### config.mk
export PLATFORM = asap7
export DESIGN_NAME = vga_text_writer
export DESIGN_NICKNAME = d
export VERILOG_FILES = /design/src/rtl/vga_text_writer_pkg.sv /design/src/rtl/vga_font_rom.sv /design/src/rtl/vga_text_writer.sv
export SDC_FILE = /design/constraint.sdc
export NUM_CORES = 1
export LEC_CHECK = 0
export ABC_CLOCK_PERIOD_IN_PS = 1010
export BUFFER_PORTS_ARGS = -buffer_cell BUFx2_ASAP7_75t_R
export CORE_MARGIN = 0.75
export CORE_UTILIZATION = 57
export CORNER = WC
export DETAILED_ROUTE_END_ITERATION = 8
export PLACE_DENSITY = 0.82
export SYNTH_ARGS = -nofsm -noshare
export SYNTH_HDL_FRONTEND = slang
export SYNTH_SLANG_ARGS = --single-unit
### constraint.sdc
# times in ps, capacitances in fF
create_clock -name CLK_25 -period 1010 [get_ports CLK_25]
set_input_delay 202 -clock CLK_25 [delete_from_list [all_inputs] [get_ports CLK_25]]
set_output_delay 202 -clock CLK_25 [all_outputs]
set_load 2 [all_outputs]
### src/rtl/vga_text_writer_pkg.sv
// ---------------------------------------------------------------------------
// vga_text_writer_pkg
// Shared definitions for the VGA text writer.
// Contents:
//   - Cell geometry (CELL_W x CELL_H pixels) and glyph width (64 bits).
//   - Frame-buffer size and address width.
//   - Writer FSM state enum.
//   - font_glyph(): the font table that the glyph ROM holds.
// ---------------------------------------------------------------------------
package vga_text_writer_pkg;

   localparam int CELL_W   = 8;
   localparam int CELL_H   = 8;
   localparam int GLYPH_W  = CELL_W * CELL_H;   // 64-bit glyph, byte g = pixel line g
   localparam int FB_WORDS = 8192;
   localparam int FB_AW    = 13;

   typedef enum logic [2:0] {
      S_IDLE,
      S_FETCH,
      S_WR0,
      S_WR1,
      S_CLEAR
   } state_e;

   // Font table. Byte g is pixel line g of the cell; bit k is pixel x=k
   // (bit 0 leftmost). NUL and space are blank, 'A' is a drawn glyph, all
   // other codes carry a code-dependent pattern so every code is distinct.
   function automatic logic [GLYPH_W-1:0] font_glyph(input logic [7:0] code);
      logic [GLYPH_W-1:0] g;
      g = '0;
      case (code)
         8'h00, 8'h20: g = '0;
         8'h41:        g = 64'h0033_333F_3333_1E0C;
         default: begin
            for (int i = 0; i < CELL_H; i++) begin
               g[i*CELL_W +: CELL_W] = code ^ 8'(i * 29);
            end
         end
      endcase
      return g;
   endfunction

endpackage

### src/rtl/vga_font_rom.sv
// ---------------------------------------------------------------------------
// vga_font_rom
// 256-entry glyph ROM with a registered output: the glyph for the address
// presented before a rising edge is valid after that edge (1-cycle latency).
// Ports:
//   clk    in   1   clock
//   addr   in   8   character code
//   glyph  out  64  registered glyph, byte g = pixel line g
// Contents come from the font table function in vga_text_writer_pkg.
// ---------------------------------------------------------------------------
module vga_font_rom
   import vga_text_writer_pkg::*;
(
   input  logic               clk,
   input  logic [7:0]         addr,
   output logic [GLYPH_W-1:0] glyph
);

   logic [GLYPH_W-1:0] glyph_d;
   logic [GLYPH_W-1:0] glyph_q;

   always_comb begin
      glyph_d = font_glyph(addr);
   end

   // NOTE: the ROM read register has no reset, like a block-RAM read port;
   // it only holds data that the FSM consumes after a full fetch cycle.
   always_ff @(posedge clk) begin
      glyph_q <= glyph_d;
   end

   assign glyph = glyph_q;

endmodule

### src/rtl/vga_text_writer.sv
// ---------------------------------------------------------------------------
// vga_text_writer
// Writes 8x8 text glyphs into a 32-bit-word frame buffer. Each character
// cell occupies two words: pixel lines 0..3 at word (2*row)*COLS+col and
// lines 4..7 at word (2*row+1)*COLS+col. A clear request zeroes all 8192
// frame-buffer words, one per cycle.
//
// Parameters: COLS (text columns, default 80), ROWS (text rows, default 51).
// Ports:
//   CLK_25     in   1   clock, rising edge
//   Reset      in   1   asynchronous, active-high reset
//   CharValid  in   1   character write request
//   CharReady  out  1   request accepted when CharValid & CharReady
//   CharCode   in   8   ASCII code
//   CharCol    in   7   text column
//   CharRow    in   6   text row
//   CharInv    in   1   invert-glyph attribute
//   ClearReq   in   1   clear-screen request (honoured only in IDLE)
//   Busy       out  1   FSM not in IDLE
//   ErrSticky  out  1   an out-of-range request was seen since reset
//   WrData     out  32  frame-buffer write data
//   WrAddress  out  13  frame-buffer word address
//   WrEn       out  1   frame-buffer write strobe
//
// Build option: define TEXT_INVERT_EN to honour CharInv (glyph complemented
// in both written words). Without it CharInv is ignored.
// ---------------------------------------------------------------------------
module vga_text_writer
   import vga_text_writer_pkg::*;
#(
   parameter int COLS = 80,
   parameter int ROWS = 51
) (
   input  logic             CLK_25,
   input  logic             Reset,
   input  logic             CharValid,
   output logic             CharReady,
   input  logic [7:0]       CharCode,
   input  logic [6:0]       CharCol,
   input  logic [5:0]       CharRow,
   input  logic             CharInv,
   input  logic             ClearReq,
   output logic             Busy,
   output logic             ErrSticky,
   output logic [31:0]      WrData,
   output logic [FB_AW-1:0] WrAddress,
   output logic             WrEn
);

   state_e             state_q, state_d;
   logic [7:0]         code_q, code_d;
   logic [6:0]         col_q, col_d;
   logic [5:0]         row_q, row_d;
   logic               err_q, err_d;
   logic [FB_AW-1:0]   clr_addr_q, clr_addr_d;
   logic [GLYPH_W-1:0] glyph;
   logic               in_range;
   logic [13:0]        addr_even;
   logic [13:0]        addr_odd;
   logic               unused_addr_msb;
   logic [31:0]        word_lo;
   logic [31:0]        word_hi;

`ifdef TEXT_INVERT_EN
   logic inv_q, inv_d;
`else
   logic unused_char_inv;
   assign unused_char_inv = CharInv;
`endif

   vga_font_rom u_font_rom (
      .clk   (CLK_25),
      .addr  (code_q),
      .glyph (glyph)
   );

   assign in_range = ({25'd0, CharCol} < 32'(COLS)) && ({26'd0, CharRow} < 32'(ROWS));

   // 14-bit cell addresses; every in-range cell fits in 13 bits.
   assign addr_even       = 14'({row_q, 1'b0}) * 14'(COLS) + 14'(col_q);
   assign addr_odd        = addr_even + 14'(COLS);
   assign unused_addr_msb = addr_even[13] ^ addr_odd[13];

   // ---------------- state register ----------------
   // NOTE: sequential state uses non-blocking assignments so every flop
   // samples pre-edge values regardless of statement order.
   always_ff @(posedge CLK_25 or posedge Reset) begin
      if (Reset) begin
         state_q    <= S_IDLE;
         code_q     <= '0;
         col_q      <= '0;
         row_q      <= '0;
         err_q      <= 1'b0;
         clr_addr_q <= '0;
      end else begin
         state_q    <= state_d;
         code_q     <= code_d;
         col_q      <= col_d;
         row_q      <= row_d;
         err_q      <= err_d;
         clr_addr_q <= clr_addr_d;
      end
   end

`ifdef TEXT_INVERT_EN
   always_ff @(posedge CLK_25 or posedge Reset) begin
      if (Reset) inv_q <= 1'b0;
      else       inv_q <= inv_d;
   end
`endif

   // ---------------- next-state logic ----------------
   // NOTE: every variable gets a default at the top of the block, so no path
   // leaves one unassigned and no latch is inferred.
   always_comb begin
      state_d    = state_q;
      code_d     = code_q;
      col_d      = col_q;
      row_d      = row_q;
      err_d      = err_q;
      clr_addr_d = clr_addr_q;
`ifdef TEXT_INVERT_EN
      inv_d      = inv_q;
`endif
      case (state_q)
         S_IDLE: begin
            if (ClearReq) begin
               // Clear wins over a simultaneous character request.
               state_d    = S_CLEAR;
               clr_addr_d = '0;
            end else if (CharValid) begin
               if (in_range) begin
                  state_d = S_FETCH;
                  code_d  = CharCode;
                  col_d   = CharCol;
                  row_d   = CharRow;
`ifdef TEXT_INVERT_EN
                  inv_d   = CharInv;
`endif
               end else begin
                  // Accepted but dropped: flag it and stay ready.
                  err_d = 1'b1;
               end
            end
         end
         S_FETCH: state_d = S_WR0;
         S_WR0:   state_d = S_WR1;
         S_WR1:   state_d = S_IDLE;
         S_CLEAR: begin
            clr_addr_d = clr_addr_q + 1'b1;
            if (clr_addr_q == FB_AW'(FB_WORDS - 1)) state_d = S_IDLE;
         end
         default: state_d = S_IDLE;
      endcase
   end

   // ---------------- outputs ----------------
   // Decoded from state so an asynchronous reset drops WrEn at once.
   always_comb begin
`ifdef TEXT_INVERT_EN
      word_lo = inv_q ? ~glyph[31:0]  : glyph[31:0];
      word_hi = inv_q ? ~glyph[63:32] : glyph[63:32];
`else
      word_lo = glyph[31:0];
      word_hi = glyph[63:32];
`endif
      WrEn      = 1'b0;
      WrAddress = '0;
      WrData    = '0;
      case (state_q)
         S_WR0: begin
            WrEn      = 1'b1;
            WrAddress = addr_even[FB_AW-1:0];
            WrData    = word_lo;
         end
         S_WR1: begin
            WrEn      = 1'b1;
            WrAddress = addr_odd[FB_AW-1:0];
            WrData    = word_hi;
         end
         S_CLEAR: begin
            WrEn      = 1'b1;
            WrAddress = clr_addr_q;
            WrData    = '0;
         end
         default: ;
      endcase
   end

   assign CharReady = (state_q == S_IDLE) && !ClearReq && !Reset;
   assign Busy      = (state_q != S_IDLE);
   assign ErrSticky = err_q;

endmodule
== Yosys cells after proc, flatten, opt, wreduce, memory -nomap -nowiden ==
Cells that the tools add are included.

* Bits in registers: 102
* Input port bits: 26

* Add/sub/neg operators: 3
* Multipliers: 1
* $lt $le $gt $ge: 2
* Equal/unequal tests: 11
* Multiplexer cells: 11
* Bitwise logic cells: 9
* Reductions and logical operators: 15

{| class="wikitable"
|+ Operators by type and width
! operator !! number
|-
| 64-bit one-hot mux with 2 select lines || 1
|-
| 32-bit one-hot mux with 2 select lines || 1
|-
| 13-bit one-hot mux with 3 select lines || 1
|-
| 13-bit one-hot mux with 2 select lines || 1
|-
| 5-bit inverter || 3
|-
| 13-bit by 1-bit adder with 13-bit output (second input constant) || 1
|-
| 13-bit by 7-bit adder with 13-bit output || 1
|-
| 13-bit by 7-bit adder with 13-bit output (second input constant) || 1
|-
| 13-bit == test (second input constant) || 1
|-
| 13-bit two-way mux || 1
|-
| 3-bit two-way mux || 4
|-
| 4-bit inverter || 3
|-
| 3-bit one-hot mux with 4 select lines || 1
|-
| 8-bit by 6-bit == test with 1-bit output (second input constant) || 1
|-
| 8-bit by 7-bit == test with 1-bit output (second input constant) || 1
|-
| 8-bit logical NOT || 1
|-
| 6-bit by 3-bit multiplier with 8-bit output (second input constant) || 1
|-
| 4-bit AND reduction || 2
|-
| 7-bit less-than comparator (second input constant) || 1
|-
| 3-bit by 2-bit == test with 1-bit output (second input constant) || 2
|-
| 6-bit less-than comparator (second input constant) || 1
|-
| 3-bit inequality test (second input constant) || 2
|-
| 2-bit inequality test (second input constant) || 2
|-
| 3-bit by 1-bit == test with 1-bit output (second input constant) || 1
|-
| 13 further kinds || 17
|}

== Longest topological paths before layout ==
Gate-level depths: netlist of the first run.

* Depth in word-level cells: 6
* Depth in mapped cells: 11
* Mapped depth without buffers: 10

== Hierarchy ==
Synthesis of the first run repeated with hierarchy kept, for this count alone.

* Cell total of the unflattened synthesis: 498
* Area, all modules: 61.732 µm²

{| class="wikitable"
|+ Modules (own cells, without submodules)
! module !! times used !! cells each !! area an instance (µm²) !! seq. area each (µm²)
|-
| vga_text_writer || 1 || 364 || 45.985 || 14.405
|-
| vga_font_rom || 1 || 134 || 15.746 || 7.582
|}

== Worst setup path after synthesis of the first run ==
No wires, ideal clock.

* Path kind: register to output
* Start point: register row_q[3]
* End point: output WrAddress[12]
* Arrival: 647.8 ps
* Data required time: 808.0 ps
* Slack: 160.2 ps
* Stages on the path, launching flop included: 11
* Buffers on the path: 0
* Cells stage by stage: DFFASRHQNx1 > INVx1 > FAx1 > NOR2x1 > FAx1 > XNOR2x1 > XNOR2x2 > OA211x2 > XNOR2x1 > AO32x1 > OR3x2

* Word-level cells in the longest chain between the ends: 4

{| class="wikitable"
|+ Ends and longest elaborated chain
! element !! RTL line !! text
|-
| from (decl) || vga_text_writer.sv:53 || <nowiki>logic [5:0] row_q, row_d;</nowiki>
|-
| from (signal assigned) || vga_text_writer.sv:99 || <nowiki>row_q <= row_d;</nowiki>
|-
| 6-bit by 3-bit multiplier with 8-bit output (*) || vga_text_writer.sv:80 || <nowiki>assign addr_even = 14'({row_q, 1'b0}) * 14'(COLS) + 14'(col_q);</nowiki>
|-
| 13-bit by 7-bit adder with 13-bit output (*) || vga_text_writer.sv:80 ||
|-
| 13-bit by 7-bit adder with 13-bit output || vga_text_writer.sv:81 || <nowiki>assign addr_odd = addr_even + 14'(COLS);</nowiki>
|-
| 13-bit one-hot mux with 3 select lines (*) || vga_text_writer.sv:170 || <nowiki>case (state_q)</nowiki>
|-
| to (decl) || vga_text_writer.sv:46 || <nowiki>output logic [FB_AW-1:0] WrAddress,</nowiki>
|}

Mark *: on every way between the ends. The rest lies on a longest branch, timed or not.

== Worst setup path after layout of the first run ==
* Start point: register row_q[0]
* End point: output WrAddress[12]

Same word-level chain as after synthesis.

==> results of run 1 <==
[logic make-up after synthesis]
group / count (synthesis) / share of synthesized area [%]
other: 1 / 0.07876
and+or+nand+nor: 131 / 22.13
AOI/OAI and AO/OA: 102 / 20.03
buffers and inverters: 78 / 8.795
DFF: 64 / 39.59
adders and majority gates: 3 / 1.103
xor gates and xnor gates: 28 / 8.270
[power by group]
group	switching [mW]	internal [mW]
sequential	0.0228	0.0965
clock	0.0244	0.0208
combinational	0.0952	0.102
[state kept, by name, indices dropped and copies added, names as in the netlist]
name              count
state_q               3
clr_addr_q           13
ErrSticky             1
col_q                 7
code_q                8
row_q                 6
u_font_rom.glyph     26
[worst register-to-register path, delay by kind of cell, from the launching register on]
family,cells,stage delay (ps)
flip-flops,1,99
AO/OA/AOI/OAI,1,36
buffers and inverters,2,200
AND/OR/NAND/NOR,3,287
[final timing paths]
kind	endpoint	slack (ps)	cells after the start
min	ErrSticky	83	1
min reg2reg	ErrSticky	83	1
max	WrAddress[12]	31	9
min in group asynchronous	code_q[1]	100	2
max reg2reg	col_q[5]	360	6
max in group asynchronous	clr_addr_q[0]	741	3
[cell usage after synthesis (all sizes together), types with 9 or more instances]
cell type | n | area share, %
AO21 | 25 | 3.9
NAND2 | 39 | 6.1
AND3 | 17 | 2.7
OA211 | 14 | 2.9
NOR2 | 14 | 2.2
OR3 | 12 | 1.9
OAI21 | 9 | 1.9
DFFHQN | 26 | 14
INV | 39 | 3.1
AND2 | 25 | 3.9
BUF | 39 | 5.7
DFFASRHQN | 38 | 26
OAI22 | 9 | 2.4
XOR2 | 11 | 3.2
OA21 | 32 | 5.9
XNOR2 | 17 | 5.0
[cell usage in the layout, fill, tap and decap left out, types with 2 or more instances in the layout]
| cell | n |
|---|---|
| AO21x1 | 25 |
| INVx1 | 38 |
| OR3x1 | 11 |
| NOR2x1 | 14 |
| XOR2x1 | 2 |
| NAND2x1 | 39 |
| AOI21x1 | 8 |
| DFFASRHQNx1 | 38 |
| NOR3x1 | 3 |
| AND4x1 | 2 |
| DFFHQNx1 | 26 |
| OR5x1 | 3 |
| XNOR2x1 | 5 |
| XNOR2x2 | 12 |
| OR2x2 | 4 |
| AO32x1 | 3 |
| OR4x1 | 6 |
| OAI21x1 | 9 |
| INVx6 | 2 |
| OAI22x1 | 9 |
| OA211x2 | 14 |
| TIEHIx1 | 38 |
| XOR2x2 | 9 |
| AND2x2 | 25 |
| AND5x1 | 3 |
| AND3x1 | 17 |
| BUFx2 | 90 |
| FAx1 | 3 |
| OA21x2 | 32 |
[routing by layer]
metal  GRT usage (%)  vias to the layer above  wire, µm
M2             22.94                     2066       365
M4             2.365                       53        93
M7                 0                        -         0
M5             3.316                        0        35
M6                 0                        0         0
M3             19.62                      221       496
M1                 -                     1479         -
[repair_timing]
action | 4_1_cts | 5_1_grt
setup endpoints to repair | 1 | 0
setup buffers | 3 | 0
hold buffers | 0 | 0
[cell type report]
class	instances	area [µm²]	share of cell area [%]
tie	38	1.662	2.596
clock inverter	5	0.7290	1.139
tap	72	2.100	3.279
sequential	64	21.99	34.34
clock buffer	11	1.298	2.027
multi-input combinational	264	28.62	44.71
inverter	39	1.720	2.687
timing repair buffer	81	5.905	9.223
[per-stage QoR]
step	worst slack, ps	cells
CTS	28.09	574
detailed placement	90.26	555
floorplan	160.2	444
finish	30.58	574
global placement	93.85	555
global route	2.195	574
==> results.txt, run 1 <==
The HPWL reported at the end of detailed placement came out at around 770 µm. Along the worst path, the maximum fanout reaches 7. After clock tree synthesis, the clock-pin slew on the worst setup and hold paths is 58 ps.

The H-tree was split into 3 levels. The core region area is 95.53 µm². In this design, the critical path's most frequently occurring cell is BUFx2. The effective utilization at floorplan came out at 58.13%.

The mapped netlist covers 55.54 µm². The cell count after synthesis came out at 407. The final hold slack came out at 82.83 ps. The number of endpoints with negative hold slack in the final report is 0. The total of endpoints with negative setup slack in the final report came out at 0.

The worst path buffer plus inverter count came out at 2. The delay of the slowest cell on the worst path is 191 ps. The power after layout is ~0.36 mW.

The first detailed-routing pass ran for 2 iterations. The highest attainable clock frequency came out at 1.021 GHz. The classification of the worst-slack hold path is reg -> reg.

The worst ir drop on vdd is 0.002250 V. The number of nets still failing antenna checks after routing is 0. The clock tree from TritonCTS is done. The DRC violation count after routing is 0. The via count of the first global-routing pass came out at between 3000 and 4000. Dividing the detail-routed wire length by the instance count gives 1.725 µm. The number of distinct standard cells referenced by the synthesized netlist came out at 38. The clock passes through at most 2 buffers.

The post-synthesis to final-layout area growth is 15.28%. The number of sinks handled by clock tree synthesis is 64. The full die area came out at approximately 130 µm². The max-slew violation total from the final report is 0. The routed via count is 3819. The required time at the endpoint of the critical path came out at 808 ps. The total of buffers placed on input and output ports came out at between 70 and 80. Clock latency on the worst-skew pair, taken at its later pin, is 99 ps.

Among all flip-flop cells after synthesis, the most frequent one is DFFASRHQNx1. The number of warnings issued by yosys is 1. The data arrival at the endpoint of the critical path is approximately 800 ps. The final critical-path share of the clock period came out at 96.97%. For this block, the routed nets add up to 990 µm of wire. The die height came out at 11.37 µm. Grouping stages by cell kind, the critical path spends the most delay in adder cells.

The startpoint-to-endpoint class of the critical path is reg -> out. The register area share after synthesis came out at 39.59%. The floorplan step set the die width to 11.37 µm. The routability-driven placement congestion ratio is between 0.5 and 0.6.

The total track usage is around a tenth. Summing all non-filler instances in the final layout gives an area of around 64 µm². The critical path goes through BUFx2 -> OR2x2 -> FAx1 -> OA211x2 -> OA31x2 -> AND5x2 -> AND4x2 -> OR3x2 -> BUFx2. The number of top-level pins came out at 75.

For the finished layout, the period the worst path requires is 979.4 ps. The row count came out at 36. The repair_antennas step left the layout with diodes totalling 0. The average instance in the mapped netlist occupies approximately 0.14 µm². The first global-routing pass estimated 1.607 mm of wire. In this run the critical register-to-register path is launched from state_q[0]. The slew at the pin closest to its max-slew limit is 261.7 ps. Global routing finished with a remaining overflow of 0.

The number of CTS-inserted buffers is 9. The pin count of the biggest net entering global routing is 33. The startpoint of the worst setup timing path is row_q[0]. Setup repair after global routing left no endpoint under its margin. The library cell used as clock root buffer is BUFx2. The worst setup path is launched from a register. The number of max-capacitance violations reported came out at 0.

The number of resized instances in the post-cts repair step is 0. The synthesized flop and latch total came out at between 60 and 70. The static leakage is 710.7 nW. The final-stage net count came out at between 500 and 600. The share of synthesized flip-flops with an asynchronous set or reset is 59.38%. STA classifies the critical path endpoint as a primary output. The worst hold path begins at ErrSticky. The run finished with clean final reports. Once layout is complete, the utilization of the core stands at between 60 and 70%. Measured against its own limit, the worst slew margin works out to a little under a fifth. Cells with a size suffix above 1 make up 39.44% of the layout. Across the routed clock network, the largest skew measured is 10.41 ps. The count of routing violations after the opening detailed-route iteration is 121.

The filler cell count in the final layout is 559. The via-per-instance ratio is 6.653. The slowest cell on the critical path is FAx1.

The setup TNS is 0 ps. The post-detailed-placement cell area is about 62 µm². The power density relative to cell area came out at between 5000 and 6000 mW/mm².
(Power assumes the default switching activity.)
==> run 2: changes to the inputs <==
--- a/config.mk
+++ b/config.mk
@@ -12,6 +12,7 @@
 export CORNER = WC
 export DETAILED_ROUTE_END_ITERATION = 8
 export PLACE_DENSITY = 0.82
+export REMOVE_ABC_BUFFERS = 1
 export SYNTH_ARGS = -nofsm -noshare
 export SYNTH_HDL_FRONTEND = slang
 export SYNTH_SLANG_ARGS = --single-unit
==> run 2 against run 1 <==
Compared with the run above: first-iteration DRC count fell by 18%; sequential power barely moved; die area is the same; global-route usage grew 0.17 points; non-clock buffer count increased by 1; register-to-register slack got worse by 72 ps; sequential share of layout area increased by 0.19 points; largest cell class unchanged.
==> results.txt, run 2 (same netlist as run 1, synthesis figures left out) <==
The detailed-routing iteration count for the pre-antenna-repair pass came out at 4 (was 2). The number of diodes is 0 (unchanged). The kind of end point of the critical path is a primary output (unchanged). Cell breakdown of the critical path: BUFx2 -> OR2x2 -> FAx1 -> OA211x2 -> OA31x2 -> AND5x2 -> AND4x2 -> OR3x2 -> BUFx2 (unchanged). The clock latency on the worst-skew pair was 99 ps (about the same). The wire length on M2 is 350 µm (was 365 µm). The total overflow reported by the global router is 0 (unchanged).

The row count is 36 (unchanged). The switching share of total power is 38.97% (was 39.30%). The number of resized instances in the post-cts repair step was 0 (unchanged). The number of CTS-inserted buffers came to 9 (unchanged). The cell seen most often among critical-path stages is BUFx2 (unchanged). Status: finished, final reports clean (unchanged). The routability-driven placement congestion ratio is 0.5510 (was 0.5442). The post-synthesis to final-layout area growth came to 14.65% (was 15.28%). The classification of the worst-slack hold path is reg -> reg (unchanged). The proportion of power drawn by flip-flops and latches is 33.5% (was 33.0%). The number of post-CTS setup repair buffers came out at 3 (unchanged). The number of sinks handled by clock tree synthesis is 64 (unchanged). The via-per-instance ratio is 6.668 (was 6.653).

The area taken by multi-input logic gates came out at 28.62 µm² (unchanged). The final setup slack of the worst path came out at 31.44 ps (was 30.58 ps). The proportion of power drawn by combinational gates is 55.1% (was 54.5%). The static leakage is 707.6 nW (was 710.7 nW). The final-stage net count is 527 (was 526). The slew at the pin closest to its max-slew limit came out at 258.7 ps (was 261.7 ps). The max-slew violation total from the final report came out at 0 (unchanged). The final critical-path share of the clock period is 96.89% (was 96.97%). The clock slew at the register clock pins of the worst setup and hold paths is 50 ps (was 58 ps). The category of the worst setup path launch point is a register (unchanged).

The number of max-capacitance violations reported came out at 0 (unchanged). The worst-case clock skew came out at 11.35 ps (was 10.41 ps). The number of placed cells counting well taps came out at 556 (was 555). The cell-internal power came to 0.2171 mW (was 0.2192 mW). The data arrival at the endpoint of the critical path is 777 ps (about the same). The library cell used as clock root buffer is BUFx2 (unchanged). The setup TNS came to 0 ps (unchanged). The total of endpoints with negative setup slack in the final report is 0 (unchanged). The register cell area after layout is 21.99 µm² (unchanged).

The total number of H-tree levels came out at 3 (unchanged). The ratio of cells with drive above 1 in the final layout came out at 39.56% (was 39.44%). The post-layout minimum cycle time came out at 978.6 ps (was 979.4 ps). The final routed wirelength across all metal layers is 1.014 mm (was 990 µm). The required time at the endpoint of the critical path came out at 808 ps (about the same). The wire length of the first global-routing pass came out at 1.625 mm (was 1.607 mm). The total of buffers placed on input and output ports is 73 (unchanged). The startpoint-to-endpoint class of the critical path is reg -> out (unchanged). The number of flip-flops under the largest register name was 26 (unchanged). The number of nets still failing antenna checks after routing is 0 (unchanged). The worst ir drop on vdd came to 0.001841 V (was 0.002250 V). The filler cell count in the final layout came out at 510 (was 559). The final instance area came to 63.67 µm² (was 64.02 µm²). The post-detailed-placement cell area is 61.85 µm² (was 61.78 µm²). The slowest cell on the critical path is FAx1 (unchanged). The power density relative to cell area came out at 5606 mW/mm² (was 5659 mW/mm²).

The clock tree from TritonCTS is done (unchanged). The number of buffers between clock root and the deepest sink is 2 (unchanged). The number of top-level pins came out at 75 (unchanged).

The count of placed standard cells in the final layout, fillers left out came out at 575 (was 574). The via count of the first global-routing pass is 3647 (was 3564). The width of the die is 11.37 µm (unchanged). The pin count of the biggest net entering global routing came to 39 (was 33).

The most common library cell in the layout ignoring fill and taps is BUFx2 (unchanged). The highest net fanout along the worst path came to 7 (unchanged). The DRC violation count after routing came to 0 (unchanged). The tightest slew margin relative to the limit is 19.17% (was 18.22%). The detail-routed net length per standard cell is 1.763 µm (was 1.725 µm). The routed via count came to 3834 (was 3819). Unrepaired setup endpoints after global routing: false (unchanged). Commonest cells after routing, fill and taps aside: 92 x BUFx2, 39 x NAND2x1, 38 x DFFASRHQNx1, 38 x TIEHIx1, 38 x INVx1 (was 90 x BUFx2, 39 x NAND2x1, 38 x DFFASRHQNx1, 38 x TIEHIx1, 38 x INVx1). The post-placement worst setup slack is 83.71 ps (was 90.26 ps). The full die area came out at 129.3 µm² (unchanged). The switching power came out at 0.1391 mW (was 0.1424 mW). The fraction of the core area covered by cells at the end of the flow came to 66.65% (was 67.02%).

The die height is 11.37 µm (unchanged). The share of power burned in the clock network came out at 11.4% (was 12.5%). The delay of the slowest cell on the worst path was 194 ps (was 191 ps). The count of hold buffers inserted by post-cts repair is 0 (unchanged). The wire length on M3 came to 521 µm (was 496 µm). The core region area came to 95.53 µm² (unchanged). The count of routing violations after the opening detailed-route iteration is 99 (was 121). The highest attainable clock frequency is 1.022 GHz (was 1.021 GHz). The effective utilization at floorplan is 58.13% (unchanged). The total M4 wirelength after detailed routing was 96 µm (was 93 µm). The total track usage came to 10.02% (was 9.856%). The number of endpoints with negative hold slack in the final report is 0 (unchanged).

The HPWL reported at the end of detailed placement came out at 757.7 µm (was 768 µm).
[run 2: per-layer routing]
metal	track usage [%]	part of all wire, %	vias to the layer above
M3	21.11	51	219
M6	0	0	0
M1	-	-	1477
M7	0	0	-
M4	3.196	9.5	56
M2	21.13	35	2082
M5	3.415	4.4	0
[run 2: worst paths after layout]
kind	slack, ps	start	cells past startpoint	end
setup / recovery	31	row_q[0]	9	WrAddress[12]
hold / removal	80	ErrSticky	1	ErrSticky
setup reg to reg	288	state_q[0]	6	col_q[5]
hold reg to reg	80	ErrSticky	1	ErrSticky
max in group asynchronous	757	Reset	3	clr_addr_q[6]
min in group asynchronous	187	Reset	3	code_q[6]
[run 2: per-stage QoR]
| stage | hold WS, ps | total power, mW |
|---|---|---|
| 6_report | 80.10 | 0.3569 |
| 4_1_cts | 81.10 | 0.3570 |
| 3_5_place_dp | 82.12 | 0.3168 |
| 5_1_grt | 83.83 | 0.3713 |
| 3_3_place_gp | 81.01 | 0.3128 |
| 2_1_floorplan | 77.61 | 0.2940 |
[run 2: worst max-delay path: cells and delay by family, from the launching register on]
| kind | cells | cell delay, ps |
|---|---|---|
| flops | 1 | 108 |
| buf+inv | 2 | 76 |
| compound gates | 2 | 130 |
| simple gates | 4 | 173 |
| fa+ha+maj | 1 | 194 |
[run 2: final cells by class]
| cell class | instances | area share (%) |
|---|---|---|
| sequential | 64 | 34.53 |
| tap | 72 | 3.297 |
| tie | 38 | 2.610 |
| timing repair buffer | 82 | 9.389 |
| clock inverter | 3 | 0.4122 |
| multi-input combinational | 264 | 44.95 |
| clock buffer | 13 | 2.107 |
| inverter | 39 | 2.702 |
[run 2: power groups by stage]
stage	Sequential, mW	Clock (mW)	Combinational [mW]
floorplan	0.121	0	0.173
global placement	0.122	0	0.191
detailed placement	0.123	0	0.194
CTS	0.120	0.0406	0.197
global route	0.121	0.0427	0.207
finish	0.120	0.0407	0.197
==> run 3: changes to the inputs <==
--- a/config.mk
+++ b/config.mk
@@ -11,7 +11,7 @@
 export CORE_UTILIZATION = 57
 export CORNER = WC
 export DETAILED_ROUTE_END_ITERATION = 8
-export PLACE_DENSITY = 0.82
+export PLACE_DENSITY = 0.89
 export REMOVE_ABC_BUFFERS = 1
 export SYNTH_ARGS = -nofsm -noshare
 export SYNTH_HDL_FRONTEND = slang
==> run 3 against run 2 <==
Compared with the run above: maximum frequency grew 0.83%; count of clock-buffer cells in the layout is 3 lower; register-to-register slack improved by 32 ps; sequential power barely moved; clock power rose by 4%; routed wire length decreased by 0.30%; die area stayed put; largest cell class unchanged.
==> results.txt, run 3 (same netlist as run 1, synthesis figures left out) <==
Unrepaired setup endpoints after global routing: false (unchanged). The detailed-routing iteration count for the pre-antenna-repair pass was 4 (unchanged). The startpoint-to-endpoint class of the critical path is reg -> out (unchanged). The clock tree from TritonCTS is done (unchanged). The number of buffers between clock root and the deepest sink came to 2 (unchanged). The setup TNS came out at 0 ps (unchanged). The classification of the worst-slack hold path is reg -> reg (unchanged). The number of CTS-inserted buffers was 9 (unchanged). The full die area came out at 129.3 µm² (unchanged). The total of endpoints with negative setup slack in the final report is 0 (unchanged). The share of power burned in the clock network is 11.7% (was 11.4%). The effective utilization at floorplan is 58.13% (unchanged). The max-slew violation total from the final report is 0 (unchanged). The clock slew at the register clock pins of the worst setup and hold paths came to 58 ps (was 50 ps).

The number of max-capacitance violations reported was 0 (unchanged). The count of routing violations after the opening detailed-route iteration came out at 112 (was 99). The row count came out at 36 (unchanged). The post-synthesis to final-layout area growth came out at 15.44% (was 14.65%). The via-per-instance ratio came to 6.766 (was 6.668). The HPWL reported at the end of detailed placement is 750.6 µm (was 757.7 µm). The width of the die was 11.37 µm (unchanged).

The tightest slew margin relative to the limit is 36.83% (was 19.17%). The worst-case clock skew is 11.87 ps (was 11.35 ps). The wire length of the first global-routing pass is 1.662 mm (was 1.625 mm). The number of nets still failing antenna checks after routing came out at 0 (unchanged). The fraction of the core area covered by cells at the end of the flow came to 67.11% (was 66.65%).

The total track usage came out at 10.19% (was 10.02%). The number of top-level pins is 75 (unchanged). The via count of the first global-routing pass came out at 3707 (was 3647).

The most common library cell in the layout ignoring fill and taps is BUFx2 (unchanged). The proportion of power drawn by combinational gates was 55.5% (was 55.1%). The final-stage net count came out at 529 (was 527). The pin count of the biggest net entering global routing is 26 (was 39). The category of the worst setup path launch point is a register (unchanged). The depth of the worst hold-timing path is 1 (unchanged). The delay of the slowest cell on the worst path is 127 ps (was 194 ps). The number of sinks handled by clock tree synthesis is 64 (unchanged). The cell-internal power came out at 0.2176 mW (was 0.2171 mW). The routability-driven placement congestion ratio came to 0.5668 (was 0.5510). The length in cells of the worst reg-to-reg path came out at 6 (unchanged). The static leakage came out at 711.5 nW (was 707.6 nW). The reg-to-reg critical path endpoint is col_q[1] (was col_q[5]).

The startpoint of the lowest-slack register-to-register path was state_q[0] (unchanged). Status: finished, final reports clean (unchanged). The post-layout minimum cycle time is 970.5 ps (was 978.6 ps). The power density relative to cell area came to 5660 mW/mm² (was 5606 mW/mm²). The data arrival at the endpoint of the critical path came out at 768 ps (was 777 ps).

The wire length on M2 came out at 346 µm (was 350 µm). The total overflow reported by the global router is 0 (unchanged). The number of flip-flops under the largest register name was 26 (unchanged). The number of resized instances in the post-cts repair step came out at 0 (unchanged). The total number of H-tree levels came to 3 (unchanged). The detail-routed net length per standard cell came out at 1.752 µm (was 1.763 µm). The wire length on M3 came out at 528 µm (was 521 µm). The die height came out at 11.37 µm (unchanged). The DRC violation count after routing is 0 (unchanged).

The worst-case register-to-register setup slack was 319 ps (was 288 ps). The switching share of total power came out at 39.84% (was 38.97%). The total M4 wirelength after detailed routing is 91 µm (was 96 µm). The total of buffers placed on input and output ports was 73 (unchanged). The clock latency on the worst-skew pair came out at 100 ps (was 99 ps). The post-detailed-placement cell area is 61.85 µm² (unchanged). The hold-critical path endpoint was ErrSticky (unchanged). The final routed wirelength across all metal layers is 1.011 mm (was 1.014 mm).

The library cell used as clock root buffer is BUFx2 (unchanged). The final instance area is 64.11 µm² (was 63.67 µm²). The number of endpoints with negative hold slack in the final report was 0 (unchanged). Commonest cells after routing, fill and taps aside: 92 x BUFx2, 39 x NAND2x1, 38 x DFFASRHQNx1, 38 x TIEHIx1, 38 x INVx1 (unchanged). The highest attainable clock frequency is 1.030 GHz (was 1.022 GHz). The slowest cell on the critical path is DFFASRHQNx1 (was FAx1). The highest net fanout along the worst path was 5 (was 7). The worst ir drop on vdd came to 0.002100 V (was 0.001841 V).

The slew at the pin closest to its max-slew limit is 202.1 ps (was 258.7 ps). The routed via count came out at 3904 (was 3834). The switching power came out at 0.1446 mW (was 0.1391 mW). The hold path startpoint is ErrSticky (unchanged). The ratio of cells with drive above 1 in the final layout came to 39.80% (was 39.56%).

The core region area came to 95.53 µm² (unchanged). The required time at the endpoint of the critical path was 808 ps (about the same). Cell breakdown of the critical path: INVx1 -> FAx1 -> NOR2x1 -> FAx1 -> XNOR2x1 -> XNOR2x2 -> OA211x2 -> XNOR2x1 -> AO32x1 -> OR3x2 -> BUFx2 (was BUFx2 -> OR2x2 -> FAx1 -> OA211x2 -> OA31x2 -> AND5x2 -> AND4x2 -> OR3x2 -> BUFx2).

The proportion of power drawn by flip-flops and latches was 32.8% (was 33.5%). The kind of end point of the critical path is a primary output (unchanged). The final critical-path share of the clock period came to 96.09% (was 96.89%). The number of diodes came to 0 (unchanged).
## run 3: cell types whose count changed in the layout (fill, tap and decap cells not counted), sizes merged
cell and delta:
CKINVDC +1, BUF -1, INV +2
## run 3: per-stage QoR
step | power (mW) | setup slack [ps] | hold WS (ps) | std cells
after floorplan | 0.2940 | 121.2 | 77.61 | 405
after global placement | 0.3123 | 97.04 | 80.87 | 556
after detailed placement | 0.3171 | 84.88 | 81.64 | 556
after CTS | 0.3598 | 23.90 | 80.72 | 575
after global routing | 0.3762 | 10.26 | 83.43 | 577
final | 0.3628 | 39.53 | 81.11 | 577
## run 3: timing repair
item	in CTS	in global routing
pin swaps	1	1
hold buffers	0	0
setup buffers	3	2
setup endpoints to repair	1	1
endpoints found under the hold margin	0	0
## run 3: per-layer routing
| layer | GRT usage [%] | part of all wire [%] |
|---|---|---|
| M2 | 21.81 | 34 |
| M3 | 21.43 | 52 |
| M4 | 3.004 | 9.0 |
| M5 | 3.448 | 4.5 |
| M6 | 0 | 0 |
| M7 | 0 | 0 |
## run 3: worst max-delay path: cells and delay by family, from the launching register on
family / cells / cell delay (ps)
DFF: 1 / 127
xor gates and xnor gates: 3 / 150
adders and majority gates: 2 / 104
buffers and inverters: 2 / 75
AOI/OAI and AO/OA: 2 / 117
and+or+nand+nor: 2 / 97
## run 3: final cells by class
| cell class | count | area (µm²) |
|---|---|---|
| Fill cell | 451 | 31.42 |
| Multi-Input combinational cell | 264 | 28.62 |
| Sequential cell | 64 | 21.99 |
| Timing Repair Buffer | 84 | 6.138 |
| Tap cell | 72 | 2.100 |
| Inverter | 39 | 1.720 |
| Tie cell | 38 | 1.662 |
| Clock buffer | 10 | 1.094 |
| Clock inverter | 6 | 0.7873 |
## run 3: worst max path at each step
| stage | from | end |
|---|---|---|
| after floorplan | row_q[2] | WrAddress[12] |
| after global placement | row_q[0] | WrAddress[12] |
| after detailed placement | row_q[0] | WrAddress[12] |
| after CTS | row_q[0] | WrAddress[12] |
| after global routing | row_q[3] | WrAddress[12] |
| final | row_q[3] | WrAddress[12] |
## run 3: power by group through the flow
stage,clock (mW),combinational [mW],sequential [mW]
finish,0.0424,0.201,0.119
global placement,0,0.191,0.122
detailed placement,0,0.195,0.122
global route,0.0446,0.211,0.121
floorplan,0,0.173,0.121
CTS,0.0425,0.198,0.119
